[src/rtl/barrier_init_writer_if.sv]
// Generator lookup and arbitrated BRAM write port used by the barrier init sequencer.
interface barrier_init_writer_if;
  logic        grant_in;
  logic [15:0] gen_addr_out;
  logic        gen_data_in;
  logic        bram_we_out;
  logic [15:0] bram_addr_out;
  logic        bram_data_out;

  modport master (
    input  grant_in, gen_data_in,
    output gen_addr_out, bram_we_out, bram_addr_out, bram_data_out
  );

  modport slave (
    output grant_in, gen_data_in,
    input  gen_addr_out, bram_we_out, bram_addr_out, bram_data_out
  );
endinterface

[src/rtl/barrier_init_writer.sv]
// Sweeps every lattice cell through the barrier generator and writes each flag to
// the barrier BRAM, in address order, through a small skid FIFO.
//
// state   | meaning
// S_IDLE  | waiting for start_in; count holds last sweep result
// S_SWEEP | issuing addresses 0..N-1 to the generator
// S_DRAIN | all issued; flushing in-flight results and FIFO
// S_DONE  | one-cycle completion pulse
module barrier_init_writer #(
  parameter int unsigned GRID_W      = 320,
  parameter int unsigned GRID_H      = 180,
  parameter int unsigned GEN_LATENCY = 0,
  parameter int unsigned FIFO_DEPTH  = 4
) (
  input  logic                  clk_in,
  input  logic                  rst_in,
  input  logic                  start_in,
  barrier_init_writer_if.master bus,
  output logic                  busy_out,
  output logic                  done_out,
  output logic [15:0]           barrier_count_out
);
  localparam int unsigned N         = GRID_W * GRID_H;
  localparam logic [15:0] LAST_ADDR = 16'(N - 1);
  localparam int unsigned PTR_W     = (FIFO_DEPTH > 1) ? $clog2(FIFO_DEPTH) : 1;
  localparam int unsigned CNT_W     = $clog2(FIFO_DEPTH + 1);
  localparam int unsigned PIPE_D    = (GEN_LATENCY > 0) ? GEN_LATENCY : 1;
  localparam logic [PTR_W-1:0] PTR_LAST = PTR_W'(FIFO_DEPTH - 1);
  localparam logic [CNT_W:0]   DEPTH_C  = (CNT_W + 1)'(FIFO_DEPTH);

  typedef enum logic [1:0] {S_IDLE, S_SWEEP, S_DRAIN, S_DONE} state_t;
  state_t state_q, state_d;

  logic [15:0]      issue_cnt_q, issue_cnt_d;
  logic [15:0]      count_q, count_d;
  logic [PIPE_D-1:0] pipe_vld_q, pipe_vld_d;
  logic [15:0]      pipe_addr_q [PIPE_D];
  logic [15:0]      fifo_addr_q [FIFO_DEPTH];
  logic             fifo_flag_q [FIFO_DEPTH];
  logic [PTR_W-1:0] rd_ptr_q, wr_ptr_q;
  logic [CNT_W-1:0] fifo_cnt_q, fifo_cnt_d;
  logic [CNT_W-1:0] in_flight, in_flight_d;
  logic [CNT_W:0]   committed;
  logic             issue, push, pop, fifo_empty, head_flag;
  logic [15:0]      push_addr;

  assign fifo_empty = (fifo_cnt_q == '0);
  assign head_flag  = fifo_flag_q[rd_ptr_q];
  assign pop        = bus.grant_in && !fifo_empty;
  // An entry popped this edge is free for a result arriving later, so crediting
  // it keeps one issue per cycle when the pipe is full.
  assign committed  = {1'b0, in_flight} + {1'b0, fifo_cnt_q} - {{CNT_W{1'b0}}, pop};
  assign issue      = (state_q == S_SWEEP) && bus.grant_in && (committed < DEPTH_C);
  assign push       = (GEN_LATENCY == 0) ? issue : pipe_vld_q[PIPE_D-1];
  assign push_addr  = (GEN_LATENCY == 0) ? issue_cnt_q : pipe_addr_q[PIPE_D-1];
  assign fifo_cnt_d = fifo_cnt_q + CNT_W'(push) - CNT_W'(pop);

  always_comb begin
    pipe_vld_d    = pipe_vld_q << 1;
    pipe_vld_d[0] = issue && (GEN_LATENCY != 0);
  end

  always_comb begin
    in_flight   = '0;
    in_flight_d = '0;
    for (int i = 0; i < PIPE_D; i++) begin
      in_flight   = in_flight + CNT_W'(pipe_vld_q[i]);
      in_flight_d = in_flight_d + CNT_W'(pipe_vld_d[i]);
    end
  end

  always_ff @(posedge clk_in or negedge rst_in) begin
    if (!rst_in) state_q <= S_IDLE;
    else         state_q <= state_d;
  end

  always_comb begin
    state_d = state_q;
    case (state_q)
      S_IDLE:  if (start_in) state_d = S_SWEEP;
      S_SWEEP: if (issue && issue_cnt_q == LAST_ADDR) state_d = S_DRAIN;
      // Leave as soon as the final write drains, so done follows it directly.
      S_DRAIN: if (in_flight_d == '0 && fifo_cnt_d == '0) state_d = S_DONE;
      S_DONE:  state_d = S_IDLE;
      default: state_d = S_IDLE;
    endcase
  end

  always_comb begin
    busy_out = (state_q == S_SWEEP) || (state_q == S_DRAIN);
    done_out = (state_q == S_DONE);
  end

  always_comb begin
    issue_cnt_d = issue_cnt_q;
    count_d     = count_q;
    if (state_q == S_IDLE && start_in) begin
      issue_cnt_d = '0;
      count_d     = '0;
    end else begin
      if (issue && issue_cnt_q != LAST_ADDR) issue_cnt_d = issue_cnt_q + 16'd1;
      if (pop && head_flag && count_q != 16'hFFFF) count_d = count_q + 16'd1;
    end
  end

  always_ff @(posedge clk_in or negedge rst_in) begin
    if (!rst_in) begin
      issue_cnt_q <= '0;
      count_q     <= '0;
      pipe_vld_q  <= '0;
      for (int i = 0; i < PIPE_D; i++) pipe_addr_q[i] <= '0;
    end else begin
      issue_cnt_q <= issue_cnt_d;
      count_q     <= count_d;
      pipe_vld_q  <= pipe_vld_d;
      for (int i = PIPE_D - 1; i > 0; i--) pipe_addr_q[i] <= pipe_addr_q[i-1];
      pipe_addr_q[0] <= issue_cnt_q;
    end
  end

  always_ff @(posedge clk_in or negedge rst_in) begin
    if (!rst_in) begin
      rd_ptr_q   <= '0;
      wr_ptr_q   <= '0;
      fifo_cnt_q <= '0;
      for (int i = 0; i < FIFO_DEPTH; i++) begin
        fifo_addr_q[i] <= '0;
        fifo_flag_q[i] <= 1'b0;
      end
    end else begin
      fifo_cnt_q <= fifo_cnt_d;
      if (push) begin
        fifo_addr_q[wr_ptr_q] <= push_addr;
        fifo_flag_q[wr_ptr_q] <= bus.gen_data_in;
        wr_ptr_q <= (wr_ptr_q == PTR_LAST) ? '0 : wr_ptr_q + PTR_W'(1);
      end
      if (pop) rd_ptr_q <= (rd_ptr_q == PTR_LAST) ? '0 : rd_ptr_q + PTR_W'(1);
    end
  end

  assign bus.gen_addr_out  = issue_cnt_q;
  assign bus.bram_we_out   = pop;
  assign bus.bram_addr_out = fifo_empty ? 16'd0 : fifo_addr_q[rd_ptr_q];
  assign bus.bram_data_out = fifo_empty ? 1'b0 : head_flag;
  assign barrier_count_out = count_q;
endmodule
[src/flat_wrapper.sv]
// flat-port wrapper written by rule: the top's interface ports become plain ports
module barrier_init_writer_flat 
#(
  parameter int unsigned GRID_W      = 320,
  parameter int unsigned GRID_H      = 180,
  parameter int unsigned GEN_LATENCY = 0,
  parameter int unsigned FIFO_DEPTH  = 4
)
  (clk_in, rst_in, start_in, busy_out, done_out, barrier_count_out, bus_grant_in, bus_gen_data_in, bus_gen_addr_out, bus_bram_we_out, bus_bram_addr_out, bus_bram_data_out);
  barrier_init_writer_if bus_i ();
  input  logic clk_in;
  input  logic rst_in;
  input  logic start_in;
  output logic busy_out;
  output logic done_out;
  output logic [15:0] barrier_count_out;
  input wire logic [$bits(bus_i.grant_in)-1:0] bus_grant_in;
  input wire logic [$bits(bus_i.gen_data_in)-1:0] bus_gen_data_in;
  output wire logic [$bits(bus_i.gen_addr_out)-1:0] bus_gen_addr_out;
  output wire logic [$bits(bus_i.bram_we_out)-1:0] bus_bram_we_out;
  output wire logic [$bits(bus_i.bram_addr_out)-1:0] bus_bram_addr_out;
  output wire logic [$bits(bus_i.bram_data_out)-1:0] bus_bram_data_out;
  assign bus_i.grant_in = bus_grant_in;
  assign bus_i.gen_data_in = bus_gen_data_in;
  assign bus_gen_addr_out = bus_i.gen_addr_out;
  assign bus_bram_we_out = bus_i.bram_we_out;
  assign bus_bram_addr_out = bus_i.bram_addr_out;
  assign bus_bram_data_out = bus_i.bram_data_out;
  barrier_init_writer #(.GRID_W(GRID_W), .GRID_H(GRID_H), .GEN_LATENCY(GEN_LATENCY), .FIFO_DEPTH(FIFO_DEPTH)) u_core (.clk_in(clk_in), .rst_in(rst_in), .start_in(start_in), .bus(bus_i), .busy_out(busy_out), .done_out(done_out), .barrier_count_out(barrier_count_out));
endmodule
[config.mk]
export PLATFORM = ihp-sg13g2
export DESIGN_NAME = barrier_init_writer_flat
export DESIGN_NICKNAME = d
export VERILOG_FILES = /design/src/rtl/barrier_init_writer_if.sv /design/src/rtl/barrier_init_writer.sv /design/src/flat_wrapper.sv
export SDC_FILE = /design/constraint.sdc
export NUM_CORES = 1
export LEC_CHECK = 0
export ABC_CLOCK_PERIOD_IN_PS = 1800
export BUFFER_PORTS_ARGS = -buffer_cell sg13g2_buf_1
export CAP_MARGIN = 20
export CORE_ASPECT_RATIO = 0.6
export CORE_MARGIN = 17
export CORE_UTILIZATION = 50
export DETAILED_ROUTE_END_ITERATION = 10
export GPL_ROUTABILITY_DRIVEN = 0
export PLACE_DENSITY = 0.71
export SKIP_LAST_GASP = 1
export SYNTH_ARGS = -nofsm -noshare
export SYNTH_HDL_FRONTEND = slang
export SYNTH_SLANG_ARGS = --single-unit
[constraint.sdc]
create_clock -name clk_in -period 1.8 [get_ports clk_in]
set_input_delay 0.09 -clock clk_in [delete_from_list [all_inputs] [get_ports clk_in]]
set_output_delay 0.09 -clock clk_in [all_outputs]
set_load 0.05 [all_outputs]
==> results of run 1 <==
## state kept, by name (all words and copies together), names as in the netlist
signal and flops:
u_core.fifo_addr_q 64, u_core.barrier_count_out 16, u_core.rd_ptr_q 2, u_core.fifo_flag_q 4
u_core.state_q 2, u_core.wr_ptr_q 2, u_core.fifo_cnt_q 3, u_core.bus.gen_addr_out 16
## repair_timing
action	4_1_cts	5_1_grt
hold buffers	1	0
setup endpoints to repair	7	1
setup buffers	0	0
hold endpoints to repair	1	0
gates resized for setup	1	1
## final cells by class
cell class	instances	area [sq um]	area share (%)
clock buffer	17	749.3	6.633
clock inverter	3	16.33	0.1446
inverter	24	130.6	1.156
multi-input combinational	294	4151	36.75
sequential	109	5340	47.27
timing repair buffer	121	909.0	8.047
## worst max-delay path, delay by kind of cell (launching register included)
kind,cells,cell delay (ns)
DFF,1,0.23
and+or+nand+nor,1,0.09
buffers and inverters,3,0.65
muxes,1,0.28
## kinds of logic (layout without fill, tap and decap cells)
logic type      Yosys count  after routing  share of synthesized area, %
buf+inv                  73            165                         7.367
mux                     112            112                         23.34
flops                   109            109                         52.12
xor+xnor                  5              5                        0.7083
compound gates           21             21                         2.054
simple gates            156            156                         14.41
## metal layers
metal	vias up	routed length, um	track usage [%]	share of wire [%]
Metal1	1958	-	-	-
Metal2	1817	9091	18.67	50
Metal3	51	8666	13.47	48
Metal4	0	258	0	1.4
Metal5	-	0	0	0
## worst min-delay path by stage
stage,from,slack [ns],to,cells after the start
after floorplan,start_in,0.17,u_core.bus.gen_addr_out[4],1
after CTS,bus_gen_data_in,0.03,u_core.fifo_flag_q[1],2
final,bus_gen_data_in,0.04,u_core.fifo_flag_q[1],2
after detailed placement,start_in,0.31,u_core.bus.gen_addr_out[4],2
after global routing,bus_gen_data_in,0.02,u_core.fifo_flag_q[1],2
after global placement,start_in,0.31,u_core.bus.gen_addr_out[4],2
## synthesized netlist by cell type
master,n,area share [%]
sg13g2_dfrbpq_1,109,52
sg13g2_mux2_1,94,17
sg13g2_nor2_1,32,2.3
sg13g2_inv_1,24,1.3
sg13g2_and2_1,23,2.0
sg13g2_mux4_1,18,6.7
sg13g2_nor2b_1,18,1.6
sg13g2_nand3_1,17,1.5
sg13g2_buf_1,16,1.1
sg13g2_buf_2,16,1.4
sg13g2_nand4_1,13,1.4
sg13g2_nor4_1,13,1.4
sg13g2_nor3_1,11,0.97
sg13g2_a21oi_1,9,0.80
sg13g2_buf_4,9,1.3
sg13g2_nand2_1,9,0.64
sg13g2_o21ai_1,8,0.71
sg13g2_buf_8,6,1.4
sg13g2_and4_1,5,0.71
sg13g2_xnor2_1,4,0.57
sg13g2_a221oi_1,3,0.43
sg13g2_nand2b_1,3,0.27
sg13g2_or4_1,3,0.43
sg13g2_and3_1,2,0.25
sg13g2_buf_16,2,0.89
sg13g2_nor3_2,2,0.32
sg13g2_or3_1,2,0.25
sg13g2_a21o_1,1,0.12
sg13g2_and3_2,1,0.12
sg13g2_nor4_2,1,0.21
sg13g2_or2_1,1,0.089
sg13g2_xor2_1,1,0.14
## through the flow
stage / area, sq um / util, % / cells / total power [mW]
2_1_floorplan: 10250 / - / 476 / 6.712
3_5_place_dp: 10510 / 53.88 / 547 / 7.252
3_3_place_gp: 10510 / 53.88 / 547 / 7.166
5_1_grt: 11300 / 57.91 / 568 / 9.598
6_report: 11300 / 57.91 / 568 / 9.215
4_1_cts: 11290 / 57.90 / 568 / 9.279
## power by group
| part | switching (mW) | internal [mW] |
|---|---|---|
| registers | 0.359 | 4.26 |
| clock network | 0.676 | 1.34 |
| logic | 1.35 | 1.23 |
| total | 2.39 | 6.83 |
==> out/results.ini, run 1 <==
[grt]
grt_overflow = 0
grt_first_pass_wirelength_mm = 28.77
maximum_number_of_pins_on_one_net_before_global_route_repair = 17
grtUsageTotal_pct = 7.902
grt_antenna_before_repair = 0
vias_in_the_first_global_route = 4216

[critical_path]
reg2reg_from = u_core.fifo_cnt_q[1]
timing.critical_path.arrival_ns = 1.56
max_stage_delay_ns = 0.28
crit_required_ns = 1.71
worstRegToRegCells = 5
slowest_stage = sg13g2_mux4_1
worst-path-max-fanout = 8
crit_chain = buf_2 -> buf_2 -> mux4_1 -> and2_1 -> buf_1
critical_path.endpoint_type = output pin
reg2reg_setup_slack_ns = 0.26
critical_path.most_common_cell = sg13g2_buf_2
endpoint = bus_bram_addr_out[13]
regToRegEndpoint = u_core.fifo_addr_q[45]
path_class = flop to output pin
timing.critical_path.from_type = flop
timing.critical_path.from = u_core.rd_ptr_q[0]

[routing]
drtIter0Drc = 162
routed_via_density = 6.736
drt_drc_violations_left = 0
postRouteWirelength_mm = 18.02
drt_first_pass_iters = 4
vias = 3826
wire_per_inst_um = 31.72
ant_nets = 0

[run]
drv.max_cap_violation_count = 0

[placement]
place.port_buffers = 56
place_ws_ns = 0.2749
dp_hpwl_mm = 13.56

[floorplan]
nWellTaps = 0
die-width_um = 218.8
initial_core_util_pct = 52.52
ioPinCount = 57
fp-row-count = 28
fp.dieH_um = 144.9
fp.dieArea_sq_um = 31700
placeableCoreArea_sq_um = 19510

[synth]
yosysWarningCount = 1
netlist_area_sq_um = 10250
sequential_fraction_of_the_synthesis_area_pct = 52.12
syn_area_per_cell_sq_um = 21.53
ys_types = 32
synthesis.nets = 481
postSynthRegisterBits = 109
post_synth_inst_count = 476

[timing]
finalHoldViolCount = 0
setup_ws_ns = 0.1461
finalSetupViolCount = 0
drv_fanout = 1
post_route_clock_skew_ns = 0.01016
timing_worst_slew_pin_value_ns = 0.3391
setup_repair_after_global_routing_missed_its_margin = no
final.min_clock_period_ns = 1.654
fin_hold_ws_ns = 0.03740
final_slew_violations = 0
finalCritPeriodShare_pct = 91.88
fin_tns_setup_ns = 0
max_clock_freq_ghz = 0.6046
slew-limit-headroom_pct = 86.48

[clocking]
clock_insertion_delay_at_the_later_pin_of_the_skew_report_ns = 0.30
cts_h_tree_depth = 4
tritoncts = done
clk_transition_reported_paths_ns = 0.03
cts_made_buffers = 17
root_buffer_cell = sg13g2_buf_8
cts_max_path_buffers = 2
tritoncts_num_sinks = 109

[run_status]
violations = max-fanout violations
result_of_the_run = finished, violations left

[finish]
most_used_cells_in_the_layout_excluding_fill_and_tap_cells = 111 x sg13g2_buf_1, 109 x sg13g2_dfrbpq_1, 94 x sg13g2_mux2_1
syn_to_final_growth_pct = 10.25
layout-drive-gt1-share_pct = 5.282
num-nets-final = 572
n_fill_cell = 990
mostFrequentLayoutCell = sg13g2_buf_1
diodes = 0

[pwr]
power.density_nw_per_um2 = 815.7
p_leak_nw = 587.2
power.ir.vdd_worst_v = 0.02156

[worst_hold_path]
hold_path_class = input port to flop

Note: power is estimated with default switching activity, not from simulation.
==> inputs of run 2 (changes only) <==
--- a/config.mk
+++ b/config.mk
@@ -13,7 +13,7 @@
 export CORE_UTILIZATION = 50
 export DETAILED_ROUTE_END_ITERATION = 10
 export GPL_ROUTABILITY_DRIVEN = 0
-export PLACE_DENSITY = 0.71
+export PLACE_DENSITY = 0.83
 export SKIP_LAST_GASP = 1
 export SYNTH_ARGS = -nofsm -noshare
 export SYNTH_HDL_FRONTEND = slang
==> run 2 against run 1 <==
Effect of this change:
- the run still ends with max-fanout violations unresolved
- worst hold slack improved by 0.020 ns
- combinational power fell by 2%
- power fell by 0.41%
- cell area barely moved
- via count fell by 1.1%
- clock power barely moved
- clock skew fell by 0.0060 ns
- critical endpoint is now bus_bram_addr_out[12]
- highest routed layer unchanged
==> out/results.ini, run 2 (same netlist as run 1, synthesis figures left out) <==
[run]
drv.max_cap_violation_count = 0  ; unchanged

[finish]
layout-drive-gt1-share_pct = 5.654  ; +0.37 points
num-nets-final = 570  ; -0.35%
registers.top_by_ff_count = u_core.fifo_addr_q
syn_to_final_growth_pct = 10.29  ; about the same
largest_reg_flops = 64  ; unchanged
final-instance-count-excl-fill = 566  ; -0.35%
diodes = 0  ; unchanged
fin_area_sq_um = 11300  ; about the same
most_used_cells_in_the_layout_excluding_fill_and_tap_cells = 109 x sg13g2_dfrbpq_1, 107 x sg13g2_buf_1, 94 x sg13g2_mux2_1
n_fill_cell = 953  ; -3.7%
mostFrequentLayoutCell = sg13g2_dfrbpq_1

[timing]
max_clock_freq_ghz = 0.5914  ; -2.2%
post_route_clock_skew_ns = 0.004123  ; -0.006041 ns
final_slew_violations = 0  ; unchanged
timing_worst_slew_pin_value_ns = 0.3896  ; +0.05056 ns
slew-limit-headroom_pct = 84.46  ; -2.0 points
finalSetupViolCount = 0  ; unchanged
finalCritPeriodShare_pct = 93.94  ; +2.1 points
finalHoldViolCount = 0  ; unchanged
fin_tns_setup_ns = 0  ; unchanged
setup_repair_after_global_routing_missed_its_margin = no
drv_fanout = 1  ; unchanged
final.min_clock_period_ns = 1.691  ; +0.03702 ns

[floorplan]
die-width_um = 218.8  ; unchanged
ioPinCount = 57  ; unchanged
fp.dieH_um = 144.9  ; unchanged
fp-row-count = 28  ; unchanged
nWellTaps = 0  ; unchanged
fp.dieArea_sq_um = 31700  ; unchanged
initial_core_util_pct = 52.52  ; unchanged
placeableCoreArea_sq_um = 19510  ; unchanged

[critical_path]
crit_required_ns = 1.71  ; about the same
reg2reg_from = u_core.fifo_cnt_q[1]
worstRegToRegCells = 5  ; unchanged
worst-path-max-fanout = 7  ; -1
critical_path.most_common_cell = sg13g2_buf_1
timing.critical_path.arrival_ns = 1.60  ; +0.04 ns
endpoint = bus_bram_addr_out[12]
reg2reg_setup_slack_ns = 0.29  ; +0.03 ns
timing.critical_path.from_type = flop
critical_path.endpoint_type = output pin
path_class = flop to output pin
regToRegEndpoint = u_core.bus.gen_addr_out[10]
crit_chain = buf_1 -> mux4_1 -> and2_1 -> buf_1
max_stage_delay_ns = 0.38  ; +0.10 ns
slowest_stage = sg13g2_buf_1
timing.critical_path.from = u_core.rd_ptr_q[0]

[routing]
wl_metal2_mm = 8.835  ; -2.8%
metal3_length_mm = 8.727  ; +0.70%
drt_drc_violations_left = 0  ; unchanged
drt_first_pass_iters = 4  ; unchanged
postRouteWirelength_mm = 17.83  ; -1.1%
routed_via_density = 6.686  ; -0.75%
vias = 3784  ; -1.1%
wire_per_inst_um = 31.49  ; -0.70%
ant_nets = 0  ; unchanged
drtIter0Drc = 231  ; +43%
metal4RoutedLength_um = 262  ; +1.6%

[placement]
placed_area_sq_um = 10510  ; about the same
place.port_buffers = 56  ; unchanged
dp_hpwl_mm = 13.53  ; -0.15%
placedCellCount = 545  ; -0.37%

[clocking]
cts_max_path_buffers = 2  ; unchanged
root_buffer_cell = sg13g2_buf_8
cts_made_buffers = 17  ; unchanged
clk_transition_reported_paths_ns = 0.03  ; about the same
cts_h_tree_depth = 4  ; unchanged
tritoncts = done
tritoncts_num_sinks = 109  ; unchanged
clock_insertion_delay_at_the_later_pin_of_the_skew_report_ns = 0.30  ; about the same

[grt]
maximum_number_of_pins_on_one_net_before_global_route_repair = 17  ; unchanged
grtUsageTotal_pct = 7.698  ; -0.20 points
grt_antenna_before_repair = 0  ; unchanged
vias_in_the_first_global_route = 4139  ; -1.8%
grt_first_pass_wirelength_mm = 28.30  ; -1.7%
grt_overflow = 0  ; unchanged

[run_status]
violations = max-fanout violations
result_of_the_run = finished, violations left

[pwr]
design_power_total_mw = 9.178  ; -0.41%
power.density_nw_per_um2 = 812.2  ; -0.44%
power.ir.vdd_worst_v = 0.005653  ; -74%
p_leak_nw = 591.6  ; +0.74%

[worst_hold_path]
hold_path_class = input port to async pin

## run 2: stage by stage
stage,hold slack [ns],util [%],setup WS [ns]
after detailed placement,0.3100,53.90,0.3539
after global routing,0.05229,57.92,0.03074
after global placement,0.3006,53.90,0.3993
after floorplan,0.1715,-,0.4131
final,0.05774,57.92,0.1091
after CTS,0.04056,57.91,0.06352
## run 2: how the worst min path moves through the flow
stage                                      start                    endpoint  slack [ns]  cells past startpoint
after floorplan                         start_in  u_core.bus.gen_addr_out[4]        0.17                      1
after global placement                  start_in  u_core.bus.gen_addr_out[4]        0.30                      2
after detailed placement  u_core.fifo_addr_q[36]      u_core.fifo_addr_q[36]        0.31                      1
after CTS                        bus_gen_data_in       u_core.fifo_flag_q[3]        0.04                      2
after global routing             bus_gen_data_in       u_core.fifo_flag_q[3]        0.05                      2
final                                     rst_in      u_core.fifo_addr_q[58]        0.06                      1
## run 2: layout make-up
type	instances	area, sq um	area share, %
inverter	24	130.6	1.156
multi-input combinational	294	4151	36.74
clock buffer	17	749.3	6.631
timing repair buffer	119	912.6	8.076
sequential	109	5340	47.25
clock inverter	3	16.33	0.1445
## run 2: timing repair
action,4_1_cts,5_1_grt
hold endpoints to repair,1,0
gates resized for setup,0,2
hold buffers,1,0
setup endpoints to repair,0,2
setup buffers,0,0
## run 2: metal layers
layer	track usage, %	share of wire, %
Metal2	17.45	50
Metal3	13.68	49
Metal4	0.02767	1.5
Metal5	0	0
## run 2: power by group
part	switching [mW]	internal [mW]	total (mW)
Clock	0.681	1.34	2.02
Sequential	0.365	4.26	4.62
Combinational	1.30	1.24	2.54
## run 2: critical path, delay by kind of cell, from the launching register on
kind                   cells  cell delay [ns]
buffers and inverters      2             0.56
AND/OR/NAND/NOR            1             0.10
multiplexers               1             0.32
flip-flops                 1             0.32
